File: config.mk
export PLATFORM = asap7
export DESIGN_NAME = demux1x2_buf
export DESIGN_NICKNAME = d
export VERILOG_FILES = /design/src/rtl/demux1x2_buf.sv
export SDC_FILE = /design/constraint.sdc
export NUM_CORES = 1
export LEC_CHECK = 0
export ABC_AREA = 1
export BUFFER_PORTS_ARGS = -buffer_cell BUFx2_ASAP7_75t_R
export CAP_MARGIN = 40
export CORE_ASPECT_RATIO = 0.7
export CORE_MARGIN = 1.5
export CORE_UTILIZATION = 36
export CORNER = WC
export DETAILED_ROUTE_END_ITERATION = 6
export PLACE_DENSITY = 0.55
export SLEW_MARGIN = 20
export SYNTH_ARGS = -nofsm -noshare
export SYNTH_HDL_FRONTEND = slang
export SYNTH_SLANG_ARGS = --single-unit
File: constraint.sdc
# times in ps, capacitances in fF
create_clock -name clock -period 1120 [get_ports clock]
set_clock_uncertainty 5 [all_clocks]
set_input_delay 224 -clock clock [delete_from_list [all_inputs] [get_ports clock]]
set_output_delay 224 -clock clock [all_outputs]
set_load 0.5 [all_outputs]
File: src/rtl/demux1x2_buf.sv
// demux1x2_buf: 1-to-2 demultiplexer with an independent 2-entry FIFO per
// output channel.
// Optional build macro: DEMUX_CONT_EN adds ports cont0/cont1, which are 16-bit
// accepted-word counters per channel.
// Each FIFO holds its head in mem0 and its second word in mem1.
// ocup is the occupancy of the FIFO: 0 (empty), 1 (one word) or 2 (full).
// There is no bypass path. A full FIFO refuses a push even in a cycle
// where it also pops.
module demux1x2_buf #(
  parameter int LARGURA = 32
) (
  input  logic               clock,
  input  logic               reset_n,
  input  logic [LARGURA-1:0] entrada,
  input  logic               entrada_valida,
  input  logic               seletor,
  output logic               entrada_pronta,
  output logic [LARGURA-1:0] saida0,
  output logic               saida0_valida,
  input  logic               saida0_pronta,
  output logic [LARGURA-1:0] saida1,
  output logic               saida1_valida,
  input  logic               saida1_pronta
`ifdef DEMUX_CONT_EN
  ,
  output logic [15:0]        cont0,
  output logic [15:0]        cont1
`endif
);

  logic [LARGURA-1:0] mem0 [2];
  logic [LARGURA-1:0] mem1 [2];
  logic [1:0]         ocup [2];
  logic [1:0]         push;
  logic [1:0]         pop;

  // Handshake decode: ready follows the fullness of the selected FIFO only
  always_comb begin
    entrada_pronta = seletor ? (ocup[1] != 2'd2) : (ocup[0] != 2'd2);
    push[0]        = entrada_valida & entrada_pronta & ~seletor;
    push[1]        = entrada_valida & entrada_pronta &  seletor;
    saida0_valida  = (ocup[0] != 2'd0);
    saida1_valida  = (ocup[1] != 2'd0);
    pop[0]         = saida0_valida & saida0_pronta;
    pop[1]         = saida1_valida & saida1_pronta;
    saida0         = saida0_valida ? mem0[0] : '0;
    saida1         = saida1_valida ? mem0[1] : '0;
  end

  // Per-channel FIFO storage and occupancy update
  always_ff @(posedge clock or negedge reset_n) begin
    if (!reset_n) begin
      for (int i = 0; i < 2; i++) begin
        mem0[i] <= '0;
        mem1[i] <= '0;
        ocup[i] <= 2'd0;
      end
    end else begin
      for (int i = 0; i < 2; i++) begin
        case (ocup[i])
          2'd0: begin
            if (push[i]) begin
              mem0[i] <= entrada;
              ocup[i] <= 2'd1;
            end
          end
          2'd1: begin
            if (push[i] && pop[i]) begin
              mem0[i] <= entrada;
            end else if (push[i]) begin
              mem1[i] <= entrada;
              ocup[i] <= 2'd2;
            end else if (pop[i]) begin
              ocup[i] <= 2'd0;
            end
          end
          2'd2: begin
            if (pop[i]) begin
              mem0[i] <= mem1[i];
              ocup[i] <= 2'd1;
            end
          end
          default: ocup[i] <= 2'd0;
        endcase
      end
    end
  end

`ifdef DEMUX_CONT_EN
  // Accepted-word counters; they wrap naturally at 16 bits
  always_ff @(posedge clock or negedge reset_n) begin
    if (!reset_n) begin
      cont0 <= 16'd0;
      cont1 <= 16'd0;
    end else begin
      if (push[0]) cont0 <= cont0 + 16'd1;
      if (push[1]) cont1 <= cont1 + 16'd1;
    end
  end
`endif

endmodule

==> impl_metrics.json, run 1 <==
{
  "dr.pass1.iters": 4,
  "critical_path.slowest_cell": "DFFASRHQNx1",
  "cp_max_fo": 33,
  "clock_path_buffers": 2,
  "drv_cap": 0,
  "slew_headroom": 0.2472,
  "critPathTopFamily": "flip-flops",
  "setup_violations": 0,
  "p_per_area_nw_per_um2": 4085,
  "post-cts-setup-buffer-count": 0,
  "timing.rr.start": "ocup[0]$_DFFE_PN0P_",
  "cp.required_ps": 891,
  "maxSlewViolCount": 0,
  "synth_common_cells": "NAND2x1, DFFASRHQNx1, OAI21x1, AO21x1, NAND3x1",
  "cp-start-kind": "flop",
  "fmax_ghz": 1.404,
  "dpl_cell_area_um2": 136.2,
  "yosys_warnings": 1,
  "worstPathCellList": "NAND2x1, BUFx2, AND2x2, BUFx2",
  "tightest_slew_ps": 240.9,
  "hold_start": "mem0[55]$_DFFE_PN0P_",
  "multi_input_area_um2": 64.74,
  "critPathCaptureType": "output port",
  "overflow": 0,
  "final_area_um2": 143.0,
  "min_to": "mem0[55]$_DFFE_PN0P_",
  "synth_flop_cell": "DFFASRHQNx1",
  "max_stage_delay_ps": 137,
  "port_buffers": 104,
  "synth_area_um2": 124.7,
  "setup_tns_ps": 0,
  "finalCritPeriodShare": 0.6362,
  "cts_tree": "done",
  "finalWorstPathRequiredPeriod_ps": 712.5,
  "numCtsBuffers": 17,
  "path_buf_inv": 2,
  "synth_cells": 889,
  "antenna_cells": 0,
  "first_iter_violations": 179,
  "synth.yosys.seq_area_share": 0.4011,
  "synth_top_area_frac": 0.4011,
  "ir_drop_mv": 1.454,
  "ctsResizeCount": 0,
  "drt-total-wl_um": 2522,
  "finalWeightedCongestion": 0.5189,
  "finalHoldViolCount": 0,
  "synth_area_leaders": "DFFASRHQNx1, NAND2x1, NAND3x1, OAI21x1, AO21x1",
  "reg2reg_slack_ps": 515,
  "avgSynthCellArea_um2": 0.1403,
  "clock-root-buffer": "BUFx8",
  "power.internal_w": 0.0003739,
  "chipWidth_um": 25.25,
  "power_frac_seq": 0.354,
  "yosysMostFrequentCell": "NAND2x1",
  "rows": 57,
  "detail-route-antenna-nets": 0,
  "criticalPathCategory": "reg -> out",
  "htreeDepth": 4,
  "p_comb_frac": 0.398,
  "worstHoldPathCells": 3,
  "p_switching_w": 0.0002090,
  "crit_arrival_ps": 483,
  "cts_hold_buf": 0,
  "die_area_um2": 469.0,
  "avgRoutedWirePerCell_um": 2.083,
  "grt_max_degree": 70,
  "r2r_end": "mem0[9]$_DFFE_PN0P_",
  "path_common_cell": "BUFx2",
  "vias_per_cell": 6.649,
  "synth-async-reset-ratio": 1.000,
  "track_usage": 0.06725,
  "synth_area_leader_cell": "DFFASRHQNx1",
  "ys_types": 29,
  "pwr-share-clk": 0.247,
  "grt_pass1_wl_um": 4014,
  "outcome": "finished, final reports clean",
  "regArea_um2": 50.04,
  "p_sw_frac": 0.3578,
  "dp_hpwl_um": 1785,
  "rsz0062_at_grt": "false",
  "synth-seq-cells": 132,
  "p_leak_nw": 1251,
  "area_growth_syn_to_layout_pct": 14.63,
  "fin_cells": 1211,
  "n_fill_cell": 1803,
  "drc": 0,
  "die_h_um": 18.57,
  "vias": 8052,
  "insertion_delay_ps": 115,
  "layout.nets": 1124,
  "pin_count": 105,
  "core_area_um2": 341.6,
  "dp.cells": 1181,
  "start_util": 0.3652,
  "grt_pass1_vias": 7521,
  "layout-drive-gt1-share": 0.2188,
  "worstHoldPathType": "reg -> reg",
  "clk_pin_slew_worst_paths_ps": 18,
  "reg2regPathDepth": 6,
  "cts.sinks": 132
}
## layout make-up
type / count / area share
Clock inverter: 7 / 0.003874
Multi-Input combinational cell: 610 / 0.4527
Inverter: 76 / 0.02467
Clock buffer: 23 / 0.04364
Timing Repair Buffer: 117 / 0.06158
Sequential cell: 132 / 0.3499
Tap cell: 114 / 0.02325
Tie cell: 132 / 0.04038
## routing by layer
| layer | wire (um) | vias to the layer above | GRT usage |
|---|---|---|---|
| M3 | 1306 | 282 | 0.1388 |
| M2 | 991 | 4583 | 0.1486 |
| M6 | 0 | 0 | 0 |
| M7 | 0 | - | 0 |
| M1 | - | 3097 | - |
| M5 | 87 | 0 | 0.01715 |
| M4 | 137 | 90 | 0.02305 |
## power by group through the flow
stage / sequential (W) / combinational [W] / clock (W)
after global routing: 0.000210 / 0.000249 / 0.000151
after CTS: 0.000207 / 0.000237 / 0.000146
final: 0.000207 / 0.000233 / 0.000144
after floorplan: 0.000205 / 0.000201 / 0
after detailed placement: 0.000209 / 0.000236 / 0
after global placement: 0.000209 / 0.000235 / 0
## metrics by stage
stage	hold slack [ps]	worst slack [ps]	utilization	total power, W
after floorplan	88.38	592.6	-	0.0004055
after CTS	91.10	394.4	0.4187	0.0005905
final	90.54	407.5	0.4187	0.0005842
after detailed placement	90.78	370.3	0.3988	0.0004451
after global routing	93.44	376.6	0.4187	0.0006095
after global placement	90.96	370.7	0.3988	0.0004432
## how the worst max path moves through the flow
stage | from | end | slack, ps | cells after the start
6_report | ocup[3]$_DFFE_PN0P_ | saida0[31] | 408 | 4
4_1_cts | ocup[0]$_DFFE_PN0P_ | entrada_pronta | 394 | 4
5_1_grt | ocup[3]$_DFFE_PN0P_ | saida0[9] | 377 | 4
2_1_floorplan | ocup[0]$_DFFE_PN0P_ | entrada_pronta | 593 | 4
3_5_place_dp | saida1_pronta | mem0[28]$_DFFE_PN0P_ | 370 | 7
3_3_place_gp | saida1_pronta | mem0[28]$_DFFE_PN0P_ | 371 | 7
## layout by cell type (no fill, tap or decap), types with 2 or more instances in the layout
cell and n:
NAND2x1 189, DFFASRHQNx1 132, TIEHIx1 132, BUFx2 112, OAI21x1 100, AO21x1 98
NAND3x1 96, INVx1 68, AND2x2 65, NOR2x1 36, BUFx16f 16, NAND2x2 11
INVx3 8, INVx4 4, BUFx5 4, INVx2 3, AOI21x1 3, BUFx10 3
NOR2x2 2, XOR2x2 2, BUFx8 2, BUFx3 2
## logic make-up after synthesis
kind of cell	share of synthesized area
AO/OA/AOI/OAI	0.1684
XOR/XNOR	0.002571
buffers and inverters	0.07959
flip-flops	0.4011
other	0.0003506
AND/OR/NAND/NOR	0.3479
## state kept, by name, summed over array words and instances (netlist names)
signal  cells
mem0       64
mem1       64
ocup        4
## tightest hold or removal path: cells and delay by family (launching register included)
kind	cells	cell delay, ps
flops	1	77
buf+inv	1	17
compound gates	1	12
simple gates	1	12
(Power assumes the default switching activity.)
==> run 2, diff against run 1 <==
--- a/config.mk
+++ b/config.mk
@@ -5,7 +5,7 @@
 export SDC_FILE = /design/constraint.sdc
 export NUM_CORES = 1
 export LEC_CHECK = 0
-export ABC_AREA = 1
+export ABC_AREA = 0
 export BUFFER_PORTS_ARGS = -buffer_cell BUFx2_ASAP7_75t_R
 export CAP_MARGIN = 40
 export CORE_ASPECT_RATIO = 0.7
@@ -13,7 +13,7 @@
 export CORE_UTILIZATION = 36
 export CORNER = WC
 export DETAILED_ROUTE_END_ITERATION = 6
-export PLACE_DENSITY = 0.55
+export PLACE_DENSITY = 0.58
 export SLEW_MARGIN = 20
 export SYNTH_ARGS = -nofsm -noshare
 export SYNTH_HDL_FRONTEND = slang
==> constraint.sdc (replaced) <==
# times in ps, capacitances in fF
create_clock -name clock -period 640 [get_ports clock]
set_clock_uncertainty 5 [all_clocks]
set_input_delay 128 -clock clock [delete_from_list [all_inputs] [get_ports clock]]
set_output_delay 128 -clock clock [all_outputs]
set_load 0.5 [all_outputs]
==> run 2 against run 1 <==
Register-to-register slack got worse by 360 ps. Global-route usage grew 0.72 points. Sequential power grew 55%. Die area fell by 22%. Design area down 22%. Wire length fell by 13%. Non-clock buffer count up 10. Largest power group is now sequential cells. Total power is 18% higher. Clock-buffer cell count decreased by 3. Critical path type unchanged. Largest cell class is now sequential cells. Clock power rose by 36%.
==> impl_metrics.json, run 2 <==
{
  "outcome": "finished, final reports clean",
  "avgRoutedWirePerCell_um": 2.354,
  "grt_pass1_vias": 5997,
  "synth-seq-cells": 132,
  "fin_ws_ps": 32.87,
  "crit_start": "ocup[0]$_DFFE_PN0P_",
  "grt_max_degree": 78,
  "worstHoldPathType": "in -> async",
  "cp.required_ps": 507,
  "yosys_warnings": 1,
  "finalCritPeriodShare": 0.9486,
  "yosysMostFrequentCell": "DFFASRHQNx1",
  "finalWorstPathRequiredPeriod_ps": 607.1,
  "pin_count": 105,
  "crit_arrival_ps": 474,
  "synth_top_area_frac": 0.5380,
  "area_growth_syn_to_layout_pct": 20.25,
  "chipWidth_um": 22.21,
  "cts_tree": "done",
  "drt-total-wl_um": 2189,
  "fin_cells": 930,
  "ys_types": 25,
  "layout.nets": 857,
  "synth_area_um2": 93.01,
  "layout-drive-gt1-share": 0.2163,
  "numCtsBuffers": 17,
  "dp_hpwl_um": 1485,
  "p_total_w": 0.0006874,
  "synth.yosys.seq_area_share": 0.5380,
  "synth_flop_cell": "DFFASRHQNx1",
  "finalWeightedCongestion": 0.5421,
  "max_stage_delay_ps": 107,
  "n_fill_cell": 1339,
  "rsz0062_at_grt": "false",
  "largestRegisters": "mem0 (64), mem1 (64), ocup (4)",
  "final_cell_mix": "DFFASRHQNx1, TIEHIx1, NOR2x1, BUFx2, AO21x1",
  "rows": 49,
  "start_util": 0.3667,
  "worstPathCellList": "AND2x2, BUFx3, NOR2x1, BUFx2",
  "finalHoldViolCount": 0,
  "die_area_um2": 365.3,
  "synth_cells": 596,
  "track_usage": 0.07448,
  "critPathTopFamily": "buffers and inverters",
  "grt_pass1_wl_um": 3370,
  "avgSynthCellArea_um2": 0.1561,
  "synth_common_cells": "DFFASRHQNx1, NOR2x1, AO21x1, AOI21x1, AO32x1",
  "critPathCaptureType": "output port",
  "core_area_um2": 253.6,
  "cts.sinks": 132,
  "pre_cts_slack_ps": 136.3,
  "fmax_ghz": 1.647,
  "port_buffers": 104,
  "synth-async-reset-ratio": 1.000,
  "vias": 6605,
  "path_buf_inv": 2,
  "cp-start-kind": "flop",
  "drc": 0,
  "drv_cap": 0,
  "synth_area_leader_cell": "DFFASRHQNx1",
  "clock-root-buffer": "BUFx4",
  "p_per_area_nw_per_um2": 6146,
  "detail-route-antenna-nets": 0,
  "timing.rr.start": "ocup[3]$_DFFE_PN0P_",
  "dr.pass1.iters": 4,
  "htreeDepth": 4,
  "p_leak_nw": 981.8,
  "setup_violations": 0,
  "criticalPathCategory": "reg -> out",
  "slew_headroom": 0.2911,
  "critical_path.slowest_cell": "DFFASRHQNx1",
  "overflow": 0,
  "vias_per_cell": 7.102,
  "maxSlewViolCount": 0,
  "dp.cells": 895,
  "synth_area_leaders": "DFFASRHQNx1, NOR2x1, AOI21x1, AO32x1, AO21x1",
  "dpl_cell_area_um2": 105.7,
  "first_iter_violations": 154,
  "clock_path_buffers": 2,
  "clk_pin_slew_worst_paths_ps": 24,
  "insertion_delay_ps": 126,
  "final_area_um2": 111.8,
  "antenna_cells": 0,
  "die_h_um": 16.45,
  "tightest_slew_ps": 226.8,
  "setup_tns_ps": 0,
  "cp_max_fo": 15,
  "ir_drop_mv": 2.109
}
==> run 2: repair_timing <==
| action | 4_1_cts | 5_1_grt |
|---|---|---|
| setup buffers | 0 | 0 |
| resized for setup | 0 | 2 |
| endpoints found under the setup margin | 0 | 25 |
| endpoints found under the hold margin | 0 | 20 |
| hold buffers | 0 | 1 |
==> run 2: final cells by class <==
type                    count  area (um^2)  area share
clock inverters            12        1.545     0.01382
repair buffers            127        10.13     0.09060
tie cells                 132        5.774     0.05162
flip-flops and latches    132        50.04      0.4474
multi-input cells         361        35.43      0.3168
well taps                  98        2.858     0.02555
clock buffers              20        3.951     0.03533
inverters                  48        2.114     0.01890
==> run 2: metrics by stage <==
step | hold slack, ps | utilization
floorplan | 79.35 | -
global placement | 81.93 | 0.4156
detailed placement | 82.65 | 0.4166
CTS | 28.18 | 0.4383
global route | 15.89 | 0.4410
finish | 22.09 | 0.4410
==> run 2: final timing paths <==
kind                                         to  slack, ps  cells past startpoint
setup / recovery                     saida1[15]         33                      4
hold / removal             mem0[24]$_DFFE_PN0P_         22                      2
setup reg to reg           mem0[40]$_DFFE_PN0P_        151                      4
hold reg to reg            mem0[15]$_DFFE_PN0P_         82                      1
max in group asynchronous   mem1[4]$_DFFE_PN0P_        434                      4
min in group clock         mem1[40]$_DFFE_PN0P_         31                      2
==> run 2: per-layer routing <==
metal / vias up / routed length (um) / GRT usage / part of all wire
M3: 421 / 980 / 0.1350 / 0.45
M7: - / 0 / 0 / 0
M6: 0 / 0 / 0 / 0
M2: 3754 / 893 / 0.1786 / 0.41
M4: 84 / 220 / 0.02704 / 0.10
M1: 2346 / - / - / -
M5: 0 / 93 / 0.02696 / 0.042
==> run 2: cells by family after synthesis <==
group                  count (synthesis)  share of synthesized area
AOI/OAI and AO/OA                    195                     0.2224
buffers and inverters                102                    0.08058
DFF                                  132                     0.5380
other                                  1                  0.0004703
and+or+nand+nor                      166                     0.1585
==> run 2: power by group <==
group          switching [W]  total (W)  internal, W
Clock              0.0000867   0.000196     0.000109
Combinational      0.0000787   0.000172    0.0000929
Sequential         0.0000497   0.000320     0.000270
Total               0.000215   0.000687     0.000471
==> run 3, diff against run 2 <==
--- a/config.mk
+++ b/config.mk
@@ -14,6 +14,7 @@
 export CORNER = WC
 export DETAILED_ROUTE_END_ITERATION = 6
 export PLACE_DENSITY = 0.58
+export REMOVE_ABC_BUFFERS = 1
 export SLEW_MARGIN = 20
 export SYNTH_ARGS = -nofsm -noshare
 export SYNTH_HDL_FRONTEND = slang
==> run 3 against run 2 <==
Die area stayed put. Clock power is essentially flat. Register-to-register slack lost 10 ps. Clock-buffer cell count is 6 higher. Global-route usage is 0.24 points lower. Critical path type unchanged. Critical endpoint is now saida1[26]. Largest power group unchanged.
==> impl_metrics.json, run 3 (synthesis gave the netlist of run 2 again) <==
{
  "outcome": "finished, final reports clean",
  "drv_cap": 0,
  "dp_hpwl_um": 1492,
  "busiest_layer": "M2",
  "wl_m4_um": 248,
  "cp.required_ps": 507,
  "area_growth_syn_to_layout_pct": 18.95,
  "maxSlewViolCount": 0,
  "fin_cells": 922,
  "worstHoldPathType": "in -> async",
  "p_leak_nw": 964.9,
  "cp_max_fo": 17,
  "grt_max_degree": 64,
  "hold-worst-slack_ps": 18.76,
  "clock_path_buffers": 2,
  "largestRegisters": "mem0 (64), mem1 (64), ocup (4)",
  "overflow": 0,
  "finalWorstPathRequiredPeriod_ps": 604.7,
  "first_iter_violations": 211,
  "wl_m3_um": 854,
  "p_per_area_nw_per_um2": 6213,
  "critPathCaptureType": "output port",
  "layout-drive-gt1-share": 0.2087,
  "use_m2": 0.1956,
  "grt_pass1_vias": 5675,
  "fin_ws_ps": 35.29,
  "numCtsBuffers": 17,
  "chipWidth_um": 22.21,
  "detail-route-antenna-nets": 0,
  "reg2regPathDepth": 4,
  "grt_util_m4": 0.02971,
  "layout.nets": 849,
  "drt-total-wl_um": 2135,
  "vias": 6561,
  "p_total_w": 0.0006874,
  "ir_drop_mv": 1.640,
  "cts.sinks": 132,
  "fmax_ghz": 1.654,
  "start_util": 0.3667,
  "rows": 49,
  "cts_hold_buf": 0,
  "drc": 0,
  "core_area_um2": 253.6,
  "n_fill_cell": 1302,
  "post-cts-setup-buffer-count": 0,
  "antenna_cells": 0,
  "setup_violations": 0,
  "pin_count": 105,
  "die_area_um2": 365.3,
  "final_cell_mix": "DFFASRHQNx1, TIEHIx1, NOR2x1, BUFx2, AO21x1",
  "die_h_um": 16.45,
  "dr.pass1.iters": 4,
  "rsz0062_at_grt": "false",
  "slew_headroom": 0.2951,
  "wl_m2_um": 957,
  "clk_pin_slew_worst_paths_ps": 22,
  "clock-root-buffer": "BUFx4",
  "crit_arrival_ps": 472,
  "cts_tree": "done",
  "track_usage": 0.07212,
  "dp.cells": 890,
  "pre_cts_slack_ps": 127.0,
  "finalHoldViolCount": 0,
  "avgRoutedWirePerCell_um": 2.316,
  "vias_per_cell": 7.116,
  "insertion_delay_ps": 123,
  "cp-start-kind": "flop",
  "port_buffers": 104,
  "grt_pass1_wl_um": 3255,
  "htreeDepth": 4,
  "tightest_slew_ps": 225.6,
  "criticalPathCategory": "reg -> out",
  "finalWeightedCongestion": 0.5554,
  "grtUsagem3": 0.1132,
  "finalCritPeriodShare": 0.9449
}
[run 3: cell type report]
class | instances | area [um^2] | share of cell area
Clock buffer | 26 | 4.797 | 0.04336
Clock inverter | 6 | 0.4666 | 0.004217
Inverter | 48 | 2.114 | 0.01911
Multi-Input combinational cell | 361 | 35.49 | 0.3208
Sequential cell | 132 | 50.04 | 0.4523
Tap cell | 98 | 2.858 | 0.02583
Tie cell | 132 | 5.774 | 0.05219
Timing Repair Buffer | 119 | 9.098 | 0.08224
[run 3: path summary, 6_finish.rpt]
path | from | endpoint | slack (ps)
min in group clock | entrada[21] | mem1[53]$_DFFE_PN0P_ | 35
min reg2reg | mem0[13]$_DFFE_PN0P_ | mem0[13]$_DFFE_PN0P_ | 82
min | reset_n | mem0[59]$_DFFE_PN0P_ | 19
max reg2reg | ocup[3]$_DFFE_PN0P_ | mem0[40]$_DFFE_PN0P_ | 141
max in group asynchronous | reset_n | mem1[54]$_DFFE_PN0P_ | 413
max | ocup[0]$_DFFE_PN0P_ | saida1[26] | 35
[run 3: where the power goes]
part           leakage (nW)  total, W  switching, W  internal [W]
sequential              334  0.000319     0.0000489      0.000270
combinational           527  0.000171     0.0000788     0.0000921
clock                   103  0.000197     0.0000746      0.000122
[run 3: per-layer routing]
| layer | vias to the layer above | share of wire |
|---|---|---|
| M7 | - | 0 |
| M6 | 0 | 0 |
| M5 | 0 | 0.036 |
| M4 | 69 | 0.12 |
| M3 | 420 | 0.40 |
| M2 | 3742 | 0.45 |
| M1 | 2330 | - |
[run 3: timing repair]
item                                    in CTS  in global routing
endpoints found under the setup margin       0                 10
resized for setup                            0                  1
endpoints found under the hold margin        0                  0
[run 3: critical path, stage by stage (launching register included)]
cell and delay, ps:
DFFASRHQNx1 105, AND2x2 104, BUFx6f 74, NOR2x1 25, BUFx2 33
[run 3: through the flow]
stage	util	setup TNS, ps	area (um^2)
final	0.4362	0	110.6
after global routing	0.4362	0	110.6
after CTS	0.4360	0	110.6
after detailed placement	0.4152	0	105.3
after global placement	0.4152	0	105.3
after floorplan	-	-2716	93.36
